**config.mk**
```make
export PLATFORM = asap7
export DESIGN_NAME = clmul_unit
export DESIGN_NICKNAME = d
export VERILOG_FILES = /design/src/rtl/clmul_unit.sv
export SDC_FILE = /design/constraint.sdc
export NUM_CORES = 1
export LEC_CHECK = 0
export ABC_AREA = 1
export BUFFER_PORTS_ARGS = -buffer_cell BUFx2_ASAP7_75t_R
export CORE_ASPECT_RATIO = 1.2
export CORE_MARGIN = 0.75
export CORE_UTILIZATION = 37
export CORNER = BC
export CTS_CLUSTER_SIZE = 8
export DETAILED_ROUTE_END_ITERATION = 8
export GPL_ROUTABILITY_DRIVEN = 0
export GPL_TIMING_DRIVEN = 1
export PLACE_DENSITY = 0.6
export SLEW_MARGIN = 20
export SYNTH_ARGS = -nofsm -noshare
export SYNTH_HDL_FRONTEND = slang
export SYNTH_SLANG_ARGS = --single-unit
```
**constraint.sdc**
```tcl
# times in ps, capacitances in fF
create_clock -name clk -period 210 [get_ports clk]
set_input_delay 21 -clock clk [delete_from_list [all_inputs] [get_ports clk]]
set_output_delay 21 -clock clk [all_outputs]
set_load 2 [all_outputs]
```
**src/rtl/clmul_unit.sv**
```systemverilog
// Multi-cycle carry-less multiplier (clmul/clmulh/clmulr), BITS_PER_CYCLE bits per iteration.
// Optional `CLMUL_EARLY_OUT_EN ends RUN once the remaining multiplier bits are all zero.
module clmul_unit #(
  parameter int XLEN           = 32,
  parameter int BITS_PER_CYCLE = 8
) (
  input  logic            clk,
  input  logic            reset,
  input  logic            in_valid,
  output logic            in_ready,
  input  logic [1:0]      op,
  input  logic [XLEN-1:0] a,
  input  logic [XLEN-1:0] b,
  input  logic            stall,
  input  logic            flush,
  output logic            out_valid,
  input  logic            out_ready,
  output logic [XLEN-1:0] result,
  output logic            busy
);

  localparam int N  = XLEN / BITS_PER_CYCLE;
  localparam int CW = $clog2(N + 1);

  typedef enum logic [1:0] {
    S_IDLE,
    S_RUN,
    S_DONE
  } state_t;

  state_t              r_state;
  logic [2*XLEN-1:0]   r_acc;
  logic [2*XLEN-1:0]   r_a;
  logic [XLEN-1:0]     r_b;
  logic [1:0]          r_op;
  logic [CW-1:0]       r_cnt;
  logic [XLEN-1:0]     r_result;
  logic                r_out_valid;

  logic [2*XLEN-1:0]   w_acc_nxt;
  logic [XLEN-1:0]     w_b_nxt;
  logic [XLEN-1:0]     w_slice;
  logic                w_last;
  logic                w_accept;

  assign in_ready  = !stall && !flush &&
                     ((r_state == S_IDLE) ||
                      ((r_state == S_DONE) && out_ready));
  assign w_accept  = in_valid && in_ready;
  assign busy      = (r_state != S_IDLE);
  assign out_valid = r_out_valid;
  assign result    = r_result;

  always_comb begin
    w_acc_nxt = r_acc;
    for (int j = 0; j < BITS_PER_CYCLE; j++) begin
      if (r_b[j]) w_acc_nxt = w_acc_nxt ^ (r_a << j);
    end
  end

  assign w_b_nxt = r_b >> BITS_PER_CYCLE;

`ifdef CLMUL_EARLY_OUT_EN
  assign w_last = (r_cnt == CW'(1)) || (w_b_nxt == '0);
`else
  assign w_last = (r_cnt == CW'(1));
`endif

  // Reserved op 11 falls through to the low-half slice.
  always_comb begin
    unique case (r_op)
      2'b01:   w_slice = w_acc_nxt[2*XLEN-1:XLEN];
      2'b10:   w_slice = w_acc_nxt[2*XLEN-2:XLEN-1];
      default: w_slice = w_acc_nxt[XLEN-1:0];
    endcase
  end

  always_ff @(posedge clk) begin
    if (reset) begin
      r_state     <= S_IDLE;
      r_acc       <= '0;
      r_a         <= '0;
      r_b         <= '0;
      r_op        <= '0;
      r_cnt       <= '0;
      r_result    <= '0;
      r_out_valid <= 1'b0;
    end else if (flush) begin
      r_state     <= S_IDLE;
      r_out_valid <= 1'b0;
    end else if (!stall) begin
      unique case (r_state)
        S_IDLE: ;
        S_RUN: begin
          r_acc <= w_acc_nxt;
          r_a   <= r_a << BITS_PER_CYCLE;
          r_b   <= w_b_nxt;
          r_cnt <= r_cnt - CW'(1);
          if (w_last) begin
            r_result    <= w_slice;
            r_out_valid <= 1'b1;
            r_state     <= S_DONE;
          end
        end
        S_DONE: begin
          if (out_ready) begin
            r_out_valid <= 1'b0;
            r_state     <= S_IDLE;
          end
        end
        default: r_state <= S_IDLE;
      endcase
      // Accept overrides the DONE->IDLE move for back-to-back issue.
      if (w_accept) begin
        r_acc   <= '0;
        r_a     <= {{XLEN{1'b0}}, a};
        r_b     <= b;
        r_op    <= op;
        r_cnt   <= CW'(N);
        r_state <= S_RUN;
      end
    end
  end

endmodule
```
# --- Word-level counts from Yosys, hierarchy flattened ---
# Index checks and enable logic that the tools add are counted.
totals:
  out_inout_bits: 35
  wordCells: 70
  reg_bits: 200
classes:
  reduce_logical: 17
  bitwise_logic: 10
  muxes: 24
  add_sub_neg: 1
  eq_ne: 10
op_table:
  columns: ["op", "count"]
  rows:
  - ["$mux W64", 12]
  - ["$xor A64 B64 Y64", 8]
  - ["$mux W32", 2]
  - ["$pmux W32 S2", 1]
  - ["$reduce_and A4 Y1", 3]
  - ["$mux W2", 3]
  - ["$mux W3", 2]
  - ["$ne A2 B2 Y1 const B", 3]
  - ["$ne A3 B3 Y1 const B", 2]
  - ["$pmux W2 S3", 1]
  - ["$reduce_and A3 Y1", 2]
  - ["$reduce_bool A2 Y1", 3]
  - ["$eq A2 B1 Y1 const B", 2]
  - ["$eq A2 B2 Y1 const B", 2]
  - ["$logic_and A1 B1 Y1", 4]
  - ["$eq A3 B1 Y1 const B", 1]
  - ["$sub A3 B1 Y3 const B", 1]
  - ["$logic_not A1 Y1", 2]
  - ["$logic_not A2 Y1", 1]
  - ["$mux W1", 2]
  - ["$not A1 Y1", 2]
  - ["$pmux W1 S2", 1]
  - ["$reduce_or A2 Y1", 1]
  - ["$logic_or A1 B1 Y1", 1]

# --- Longest topological paths before layout ---
# Gate-level depths: netlist of the first run.
logic_depth:
  ltp_word: 18
  mapped_depth: 11
  depth_no_buf: 8

# --- Worst setup path before layout of the first run ---
# Ideal clock, no wire load.
synth_timing:
  path_kind: "register to register"
  from: "reg r_b[0]"
  to: "reg r_result[31] (netlist: result[31])"
  period_less_slack_ps: 210.6
  stages_incl_launch_ff: 10
  required_ps: 194.6
  t_arrival_ps: 195.2
  slack_ps: -0.6
  setup_ps: 15.4
  n_path_buf: 2
  cell_sequence: "DFFHQNx1 -> BUFx6f -> BUFx6f -> NOR2x1 -> XOR2x1 -> XOR2x2 -> XOR2x2 -> XOR2x1 -> AOI21x1 -> AOI21x1"
synth_via:
  elab_chain_len: 16
synth_lines:
  columns: ["item", "line_no", "text"]
  rows:
  - ["from (decl)", "34", "logic [XLEN-1:0] r_b;"]
  - ["from (signal assigned)", "97", "r_b <= w_b_nxt;"]
  - ["$mux W64 (*)", "57", "if (r_b[j]) w_acc_nxt = w_acc_nxt ^ (r_a << j);"]
  - ["$xor A64 B64 Y64", "57", null]
  - ["$mux W64 (*)", "57", null]
  - ["$xor A64 B64 Y64", "57", null]
  - ["$mux W64 (*)", "57", null]
  - ["$xor A64 B64 Y64", "57", null]
  - ["$mux W64 (*)", "57", null]
  - ["$xor A64 B64 Y64", "57", null]
  - ["$mux W64 (*)", "57", null]
  - ["$xor A64 B64 Y64", "57", null]
  - ["$mux W64 (*)", "57", null]
  - ["$xor A64 B64 Y64", "57", null]
  - ["$mux W64 (*)", "57", null]
  - ["$xor A64 B64 Y64", "57", null]
  - ["$mux W64 (*)", "57", null]
  - ["$pmux W32 S2 (*)", "71", "unique case (r_op)"]
  - ["to (signal assigned)", "100", "r_result <= w_slice;"]
  - ["to (decl)", "37", "logic [XLEN-1:0] r_result;"]
# Every way passes the cells marked *; elsewhere a longest branch is shown, timed or not.
# A chain may end at the register's enable or synchronous reset.

# --- Final worst setup path of the first run ---
layout_timing:
  from: "reg r_b[6]"
  to: "reg r_acc[47]"
layout_via:
  elab_chain_len: 5
layout_lines:
  columns: ["item", "line_no", "text"]
  rows:
  - ["$mux W64 (*)", "57", null]
  - ["$xor A64 B64 Y64", "57", null]
  - ["$mux W64 (*)", "57", null]
  - ["$mux W64 (*)", "92", "unique case (r_state)"]
  - ["$mux W64 (*)", "114", "if (w_accept) begin"]
  - ["to (signal assigned)", "95", "r_acc <= w_acc_nxt;"]
  - ["to (decl)", "32", "logic [2*XLEN-1:0] r_acc;"]
# Every way passes the cells marked *; elsewhere a longest branch is shown, timed or not. The select of a mux whose other input is x is not followed.

==> flow_metrics.env, run 1 <==
export IMPL_outcome="finished with violations"
export IMPL_failed_checks="setup timing"
export IMPL_number_of_design_rule_violations_left_by_the_first_detailed_router_iteration=229
export IMPL_flip_flop_and_latch_count_after_synthesis=200
export IMPL_final_min_period_over_clock_period=1.17
export IMPL_ir_drop_v=0.00889
export IMPL_worst_endpoint_arrival_ps=294
export IMPL_n_antenna_cell=0
export IMPL_total_power_density_per_cell_area_nw_per_um2=10300
export IMPL_avgSynthCellArea_sq_um=0.120
export IMPL_critical_path_endpoint_type="register"
export IMPL_finalWorstPathRequiredPeriod_ps=245
export IMPL_critPathLaunchType="register"
export IMPL_power_leakage_nw=269
export IMPL_cp_required_ps=259
export IMPL_synth_seq_area_share=0.200
export IMPL_cts_max_path_buffers=2
export IMPL_area_of_placed_instances_sq_um=316
export IMPL_slew_viol_final=0
export IMPL_dp_hpwl_mm=5.46
export IMPL_post_synth_instance_area_sq_um=292
export IMPL_clkLatencyLatePin_ps=67
export IMPL_drt_pass1_iter_count=4
export IMPL_timing_worst_slew_pin_value_ps=152
export IMPL_maxCapViolations=0
export IMPL_m3_capacity_usage_during_global_routing=0.240
export IMPL_most_common_cell_after_layout_fill_and_taps_aside="NOR2x1_ASAP7_75t_R"
export IMPL_min_delay_path_class="in -> reg"
export IMPL_fin_skew_ps=8.01
export IMPL_hold_viol=0
export IMPL_rsz0062_at_grt="yes"
export IMPL_synth_fp_nets=2513
export IMPL_clock_sink_count=200
export IMPL_layout_drive_gt1_share=0.423
export IMPL_hold_path_startpoint="op[0]"
export IMPL_routed_wirelength_mm=7.31
export IMPL_use_m2=0.215
export IMPL_start_util=0.374
export IMPL_report_power_total_mw=3.64
export IMPL_die_x_um=27.1
export IMPL_final_cell_mix="NOR2x1_ASAP7_75t_R (463), XOR2x2_ASAP7_75t_R (313), INVx1_ASAP7_75t_R (261), BUFx2_ASAP7_75t_R (252), NAND2x1_ASAP7_75t_R (194)"
export IMPL_grt_first_pass_wirelength_mm=11.0
export IMPL_port_buffers=106
export IMPL_drc=0
export IMPL_global_route_peak_usage_layer="M3"
export IMPL_m3WireLength_mm=4.12
export IMPL_tritoncts="built"
export IMPL_die_area_sq_um=876
export IMPL_critical_path_peak_fanout=8
export IMPL_routed_via_count=20800
export IMPL_yosysUniqueCellTypes=31
export IMPL_max_slew_margin=0.525
export IMPL_gr_usage_all_layers=0.102
export IMPL_overflow=0
export IMPL_synthesis_instances=2441
export IMPL_route_detailed_vias_per_inst=6.66
export IMPL_io_pins=107
export IMPL_yosys_warnings=1
export IMPL_grt_util_m4=0.0185
export IMPL_tritoncts_num_buffers=17
export IMPL_layout_nets=2899
export IMPL_clock_fmax_mhz=4080
export IMPL_route_layer_m2_wl_mm=2.69
export IMPL_design_area_sq_um=352
export IMPL_worst_r2r_startpoint="r_b[6]"
export IMPL_grt_pass1_vias=20000
export IMPL_htree_levels=4
export IMPL_path_class="reg -> reg"
export IMPL_finalSetupViolations=95
export IMPL_cts_root_buf="BUFx8_ASAP7_75t_R"
export IMPL_post_route_worst_hold_slack_ps=4.39
export IMPL_clkSlewWorstSetupHoldPaths_ps=15
export IMPL_finalCoreUtilization=0.451
export IMPL_m4WireLength_um=420
export IMPL_area_growth_from_synthesis_to_final_layout_pct=20.6
export IMPL_routedWlPerCell_um=2.34
export IMPL_timing_final_ws_setup_ps=-35.2
export IMPL_antenna_left=0
export IMPL_rows=113
export IMPL_core_area_sq_um=781
export IMPL_grt_max_degree=44
export IMPL_setup_tns_final_ps=-2342
export IMPL_die_height_um=32.3
export IMPL_critical_path_startpoint="r_b[6]"
-- path summary, 6_finish.rpt --
path	to	slack, ps	cells after the start
setup / recovery	r_acc[47]	-35	10
hold / removal	r_op[0]	4	5
setup reg to reg	r_acc[47]	-35	10
hold reg to reg	result[11]	46	2
-- worst max-delay path, cell delays in order, from the launching register on --
cell	delay [ps]
DFFHQNx2_ASAP7_75t_R	49
BUFx12f_ASAP7_75t_R	18
BUFx12f_ASAP7_75t_R	22
NOR2x1_ASAP7_75t_R	9
XOR2x2_ASAP7_75t_R	25
XOR2x2_ASAP7_75t_R	29
XNOR2x1_ASAP7_75t_R	17
NAND2x1_ASAP7_75t_R	11
NAND2x1_ASAP7_75t_R	16
NAND2x1_ASAP7_75t_R	9
AOI21x1_ASAP7_75t_R	9
-- cells in the mapped netlist (all sizes together) --
| library cell | n | share of area |
|---|---|---|
| NOR2 | 535 | 0.16 |
| XOR2 | 404 | 0.23 |
| INV | 267 | 0.040 |
| NAND2 | 207 | 0.062 |
| BUF | 200 | 0.065 |
| DFFHQN | 200 | 0.20 |
| AOI21 | 182 | 0.073 |
| AND2 | 78 | 0.023 |
| AO21 | 71 | 0.021 |
| XNOR2 | 67 | 0.037 |
| AO22 | 48 | 0.022 |
| OA21 | 46 | 0.016 |
| AND3 | 45 | 0.013 |
| AO32 | 42 | 0.017 |
| OAI21 | 20 | 0.0080 |
| AOI22 | 8 | 0.0040 |
| NOR3 | 8 | 0.0044 |
| OR3 | 5 | 0.0015 |
| NAND3 | 4 | 0.0022 |
| OA211 | 4 | 0.0016 |
-- sequential cells by signal (all words and copies together), names as in the netlist --
signal / cells
result: 32
r_op: 2
r_b: 32
r_acc: 64
r_a: 64
r_cnt: 3
r_state: 2
out_valid: 1
-- power breakdown --
group | switching (mW) | leakage, nW | internal (mW)
clock | 0.779 | 7.21 | 0.824
sequential | 0.0171 | 33.3 | 1.46
combinational | 0.299 | 228 | 0.261
total | 1.10 | 269 | 2.55
-- what timing repair did --
item                                    in CTS  in global routing
gates resized for setup                    124                 56
gates cloned                                 8                  1
pin swaps                                  173                141
endpoints found under the setup margin      92                139
endpoints found under the hold margin      101                  6
hold buffers                               141                  6
setup buffers                               38                 24
-- kinds of logic after synthesis --
group,count (synthesis),synth area share
buffers and inverters,467,0.105
XOR/XNOR,471,0.264
AO/OA/AOI/OAI,421,0.162
flip-flops,200,0.200
AND/OR/NAND/NOR,882,0.269
-- final cells by class --
class	count	area, sq um
clock inverter	14	4.08
fill	3837	429
sequential	200	58.4
multi-input combinational	1774	207
clock buffer	18	5.42
inverter	267	11.8
timing repair buffer	567	56.6
tap	283	8.25
-- metrics by stage --
step	setup WS (ps)	instances
floorplan	0.0428	2441
global placement	-33.9	2878
detailed placement	-34.7	2878
CTS	-26.7	3097
global route	-40.7	3123
finish	-35.2	3123
-- metal layers --
layer  vias up  share of wire
M7           -              0
M6           0              0
M5           0          0.012
M4          95          0.057
M3         860           0.56
M2       11700           0.37
M1        8104              -
Power figures use the tool's default switching activity.
==> inputs of run 2 (changes only) <==
--- a/config.mk
+++ b/config.mk
@@ -16,6 +16,7 @@
 export GPL_ROUTABILITY_DRIVEN = 0
 export GPL_TIMING_DRIVEN = 1
 export PLACE_DENSITY = 0.6
+export SETUP_SLACK_MARGIN = 5.0
 export SLEW_MARGIN = 20
 export SYNTH_ARGS = -nofsm -noshare
 export SYNTH_HDL_FRONTEND = slang
==> run 2 against run 1 <==
Compared with the run above:
- the run still ends with setup timing unresolved
- sequential share of layout area decreased by 0.30 points
- worst setup slack improved by 2.4 ps
- critical path depth unchanged
- total power is 0.86% higher
- utilization is 0.84 points higher
- sequential power about the same
- flip-flop and latch count is the same
- die area unchanged
- first-iteration DRC count rose by 9.6%
- cell count increased by 1.3%
- wire length is 3.7% higher
==> flow_metrics.env, run 2 (same netlist as run 1, synthesis figures left out) <==
export IMPL_ir_drop_v=0.00822
export IMPL_ff2ff_setup_slack_ps=-33
export IMPL_die_x_um=27.1
export IMPL_m3WireLength_mm=4.31
export IMPL_layout_nets=2939
export IMPL_tritoncts="built"
export IMPL_start_util=0.374
export IMPL_gr_usage_all_layers=0.103
export IMPL_rsz0062_at_grt="yes"
export IMPL_finalSetupViolations=117
export IMPL_worst_r2r_startpoint="r_b[0]"
export IMPL_drt_pass1_iter_count=4
export IMPL_fin_skew_ps=10.7
export IMPL_crit_path_cell_trace="BUFx12f -> BUFx12f -> NOR2x1 -> XOR2x2 -> XOR2x2 -> XOR2x1 -> NAND2x1 -> AOI21x1 -> NOR2x1 -> AOI21x1"
export IMPL_antenna_left=0
export IMPL_clkLatencyLatePin_ps=70
export IMPL_clkSlewWorstSetupHoldPaths_ps=14
export IMPL_clock_fmax_mhz=4120
export IMPL_slew_viol_final=0
export IMPL_worst_r2r_endpoint="result[17]"
export IMPL_routed_wirelength_mm=7.58
export IMPL_area_growth_from_synthesis_to_final_layout_pct=22.8
export IMPL_die_area_sq_um=876
export IMPL_reg_top3="r_a (64), r_acc (64)"
export IMPL_post_place_cells=2890
export IMPL_hold_path_startpoint="flush"
export IMPL_outcome="finished with violations"
export IMPL_rows=113
export IMPL_tritoncts_num_buffers=17
export IMPL_min_delay_path_class="in -> reg"
export IMPL_grt_max_degree=43
export IMPL_drc=0
export IMPL_final_cell_mix="NOR2x1_ASAP7_75t_R (455), XOR2x2_ASAP7_75t_R (313), BUFx2_ASAP7_75t_R (268), INVx1_ASAP7_75t_R (259), DFFHQNx1_ASAP7_75t_R (192)"
export IMPL_cp_required_ps=262
export IMPL_layout_drive_gt1_share=0.443
export IMPL_htree_levels=4
export IMPL_hold_viol=0
export IMPL_m4WireLength_um=412
export IMPL_number_of_design_rule_violations_left_by_the_first_detailed_router_iteration=251
export IMPL_route_layer_m2_wl_mm=2.76
export IMPL_die_height_um=32.3
export IMPL_path_class="reg -> reg"
export IMPL_cp_slowest_cell="DFFHQNx2_ASAP7_75t_R"
export IMPL_critical_path_peak_fanout=9
export IMPL_clock_sink_count=200
export IMPL_timing_final_ws_setup_ps=-32.8
export IMPL_failed_checks="setup timing"
export IMPL_n_antenna_cell=0
export IMPL_finalCoreUtilization=0.459
export IMPL_most_common_cell_after_layout_fill_and_taps_aside="NOR2x1_ASAP7_75t_R"
export IMPL_total_power_density_per_cell_area_nw_per_um2=10200
export IMPL_timing_worst_slew_pin_value_ps=91.3
export IMPL_routed_via_count=21100
export IMPL_cts_root_buf="BUFx8_ASAP7_75t_R"
export IMPL_core_area_sq_um=781
export IMPL_max_slew_margin=0.715
export IMPL_area_of_placed_instances_sq_um=319
export IMPL_critPathLaunchType="register"
export IMPL_route_detailed_vias_per_inst=6.66
export IMPL_dp_hpwl_mm=5.56
export IMPL_critical_path_startpoint="r_b[0]"
export IMPL_worst_endpoint_arrival_ps=295
export IMPL_grt_pass1_vias=20100
export IMPL_cts_max_path_buffers=2
export IMPL_port_buffers=106
export IMPL_ff2ff_path_depth=10
export IMPL_final_min_period_over_clock_period=1.16
export IMPL_final_cells=3163
export IMPL_routedWlPerCell_um=2.40
export IMPL_overflow=0
export IMPL_grt_first_pass_wirelength_mm=11.1
export IMPL_maxCapViolations=0
export IMPL_cp_slowest_stage_delay_ps=54
export IMPL_io_pins=107
export IMPL_fillerInstances=3806
export IMPL_power_leakage_nw=279
export IMPL_min_delay_worst_endpoint="r_state[0]"
export IMPL_finalWorstPathRequiredPeriod_ps=243
export IMPL_hold_path_depth=5
export IMPL_design_area_sq_um=359
export IMPL_critical_path_endpoint_type="register"
-- run 2: cell count changes in the layout (fill, tap and decap cells not counted), moves of 10 or more --
cell,before,now
NAND2x1_ASAP7_75t_R,194,183
BUFx2_ASAP7_75t_R,252,268
AO22x2_ASAP7_75t_R,2,15
NAND2x2_ASAP7_75t_R,13,24
AO22x1_ASAP7_75t_R,46,33
BUFx6f_ASAP7_75t_R,110,120
-- run 2: through the flow --
step	setup slack [ps]	hold WS, ps	setup TNS [ps]	power [mW]
finish	-32.8	4.21	-1962	3.67
global route	-35.6	2.08	-2426	3.75
CTS	-25.9	0.523	-1612	3.63
detailed placement	-27.7	38.5	-1285	1.97
global placement	-27.8	38.4	-1168	1.97
floorplan	1.35	25.1	0	1.84
-- run 2: how the worst max path moves through the flow --
stage	endpoint	slack, ps	cells past startpoint
final	result[17]	-33	10
after global routing	r_acc[47]	-36	10
after CTS	result[17]	-26	10
after detailed placement	result[18]	-28	10
after global placement	result[18]	-28	10
after floorplan	result[30]	1	11
-- run 2: worst max-delay path: cells and delay by family (launching register included) --
kind	cells	cell delay (ps)
xor gates and xnor gates	3	72
DFF	1	54
and+or+nand+nor	3	35
buffers and inverters	2	34
AOI/OAI and AO/OA	2	26
-- run 2: metal layers --
metal,up-vias,global-route usage,part of all wire
M1,8184,-,-
M2,11900,0.214,0.36
M3,887,0.244,0.57
M4,118,0.0170,0.054
M5,0,0.0156,0.014
M6,0,0,0
M7,-,0,0
-- run 2: cell type report --
class	count	area, sq um	area share
clock buffers	19	5.66	0.0158
well taps	283	8.25	0.0230
flip-flops and latches	200	58.4	0.163
multi-input cells	1775	209	0.583
repair buffers	606	61.9	0.173
clock inverters	13	3.46	0.00964
inverters	267	11.8	0.0329
-- run 2: power by group --
| part | switching (mW) | internal, mW | total (mW) |
|---|---|---|---|
| sequential | 0.0151 | 1.46 | 1.47 |
| clock | 0.753 | 0.842 | 1.59 |
| combinational | 0.315 | 0.287 | 0.603 |
-- run 2: timing repair --
item,4_1_cts,5_1_grt
endpoints found under the hold margin,104,0
hold buffers,164,0
endpoints found under the setup margin,94,151
cloned,5,10
setup buffers,27,37
gates resized for setup,93,115
pin swaps,109,89
==> inputs of run 3 (changes only) <==
--- a/config.mk
+++ b/config.mk
@@ -7,7 +7,6 @@
 export LEC_CHECK = 0
 export ABC_AREA = 1
 export BUFFER_PORTS_ARGS = -buffer_cell BUFx2_ASAP7_75t_R
-export CORE_ASPECT_RATIO = 1.2
 export CORE_MARGIN = 0.75
 export CORE_UTILIZATION = 37
 export CORNER = BC
==> run 3 against run 2 <==
Compared with the run above:
- critical path type unchanged
- wire length is 0.16% higher
- clock power is 6% higher
- non-clock buffer count is 51 lower
- the run still ends with setup timing unresolved
- register-to-register slack worse by 2 ps
- fmax is 0.80% lower
- critical path depth is 1 higher
- cell count is 2.4% lower
- die area hardly changed
- final area is 1.7% lower
- count of clock-buffer cells in the layout is 2 lower
- hold slack worse by 2.9 ps
- worst setup slack worse by 2.0 ps
==> flow_metrics.env, run 3 (same netlist as run 1, synthesis figures left out) <==
export IMPL_multi_input_comb_area_sq_um=209
export IMPL_overflow=0
export IMPL_power_leakage_nw=270
export IMPL_report_power_total_mw=3.72
export IMPL_core_area_sq_um=781
export IMPL_grt_pass1_vias=19600
export IMPL_total_power_density_per_cell_area_nw_per_um2=10600
export IMPL_area_growth_from_synthesis_to_final_layout_pct=20.7
export IMPL_failed_checks="setup timing"
export IMPL_layout_drive_gt1_share=0.431
export IMPL_start_util=0.374
export IMPL_dp_hpwl_mm=5.41
export IMPL_final_min_period_over_clock_period=1.17
export IMPL_critical_path_startpoint="r_b[2]"
export IMPL_routed_wirelength_mm=7.59
export IMPL_critPathLaunchType="register"
export IMPL_routed_via_count=20900
export IMPL_area_taken_by_flip_flops_and_latches_sq_um=58.5
export IMPL_design_area_sq_um=352
export IMPL_route_detailed_vias_per_inst=6.77
export IMPL_timing_final_ws_setup_ps=-34.8
export IMPL_finalSetupViolations=94
export IMPL_reg_top3="r_a (64), r_acc (64)"
export IMPL_port_buffers=106
export IMPL_cts_max_path_buffers=2
export IMPL_cp_required_ps=259
export IMPL_hold_path_startpoint="a[1]"
export IMPL_maxCapViolations=0
export IMPL_gr_usage_all_layers=0.104
export IMPL_most_common_cell_after_layout_fill_and_taps_aside="NOR2x1_ASAP7_75t_R"
export IMPL_io_pins=107
export IMPL_drc=0
export IMPL_critical_path_endpoint_type="register"
export IMPL_final_cells=3086
export IMPL_path_class="reg -> reg"
export IMPL_n_antenna_cell=0
export IMPL_die_x_um=29.6
export IMPL_die_area_sq_um=875
export IMPL_max_slew_margin=0.625
export IMPL_critical_path_peak_fanout=7
export IMPL_rsz0062_at_grt="yes"
export IMPL_cts_root_buf="BUFx8_ASAP7_75t_R"
export IMPL_finalCoreUtilization=0.451
export IMPL_grt_max_degree=70
export IMPL_clkLatencyLatePin_ps=69
export IMPL_slew_viol_final=0
export IMPL_worst_r2r_startpoint="r_b[2]"
export IMPL_pre_cts_slack_ps=-28.7
export IMPL_tritoncts="built"
export IMPL_die_height_um=29.6
export IMPL_area_of_placed_instances_sq_um=315
export IMPL_grt_first_pass_wirelength_mm=11.1
export IMPL_layout_nets=2887
export IMPL_final_cell_mix="NOR2x1_ASAP7_75t_R (449), XOR2x2_ASAP7_75t_R (313), INVx1_ASAP7_75t_R (257), BUFx2_ASAP7_75t_R (255), DFFHQNx1_ASAP7_75t_R (191)"
export IMPL_clock_fmax_mhz=4090
export IMPL_outcome="finished with violations"
export IMPL_antenna_left=0
export IMPL_routedWlPerCell_um=2.46
export IMPL_worst_endpoint_arrival_ps=294
export IMPL_fin_skew_ps=9.26
export IMPL_timing_worst_slew_pin_value_ps=120
export IMPL_fillerInstances=3690
export IMPL_number_of_design_rule_violations_left_by_the_first_detailed_router_iteration=228
export IMPL_post_route_worst_hold_slack_ps=1.26
export IMPL_ir_drop_v=0.00887
export IMPL_setup_tns_final_ps=-2284
export IMPL_hold_viol=0
export IMPL_min_delay_path_class="in -> reg"
export IMPL_tritoncts_num_buffers=17
export IMPL_htree_levels=4
export IMPL_clock_sink_count=200
export IMPL_finalWorstPathRequiredPeriod_ps=245
export IMPL_post_place_cells=2830
export IMPL_rows=103
export IMPL_drt_pass1_iter_count=4
export IMPL_clkSlewWorstSetupHoldPaths_ps=20
[run 3: cell count changes in the layout (fill, tap and decap cells not counted), sizes merged]
cell / change
CKINVDC: +1
INV: +1
AND2: -1
BUF: -53
[run 3: path summary, 6_finish.rpt]
path / endpoint / slack, ps / cells after the start
min: r_a[1] / 1 / 5
max: r_acc[43] / -35 / 11
max reg2reg: r_acc[43] / -35 / 11
min reg2reg: result[18] / 46 / 2
[run 3: power breakdown]
group          internal [mW]  switching, mW
combinational          0.258          0.305
clock                  0.840          0.840
sequential              1.46         0.0146
total                   2.56           1.16
[run 3: final cells by class]
| type | instances | share of cell area |
|---|---|---|
| Clock buffer | 17 | 0.0151 |
| Clock inverter | 15 | 0.0127 |
| Inverter | 267 | 0.0336 |
| Multi-Input combinational cell | 1774 | 0.593 |
| Sequential cell | 200 | 0.166 |
| Tap cell | 258 | 0.0214 |
| Timing Repair Buffer | 555 | 0.158 |
[run 3: layer usage]
layer  GRT usage  vias up  wire (um)
M7             0        -          0
M4        0.0211       96        645
M3         0.219     1053       3830
M5        0.0153        0        108
M1             -     8094          -
M2         0.247    11700       3000
M6             0        0          0
[run 3: critical path, stage by stage, from the launching register on]
cell and delay [ps]:
DFFHQNx2_ASAP7_75t_R 56, BUFx12f_ASAP7_75t_R 20, BUFx12f_ASAP7_75t_R 14, BUFx6f_ASAP7_75t_R 13, NOR2x2_ASAP7_75t_R 6, XOR2x2_ASAP7_75t_R 24, XOR2x2_ASAP7_75t_R 28, XOR2x1_ASAP7_75t_R 18
NAND2x1_ASAP7_75t_R 13, NAND2x2_ASAP7_75t_R 14, NAND2x1_ASAP7_75t_R 8, AOI21x1_ASAP7_75t_R 9
[run 3: timing repair]
action	CTS	global route
hold endpoints to repair	70	1
pin swaps	47	120
endpoints found under the setup margin	96	117
hold buffers	149	1
resized for setup	89	119
gates cloned	11	4
setup buffers	22	40
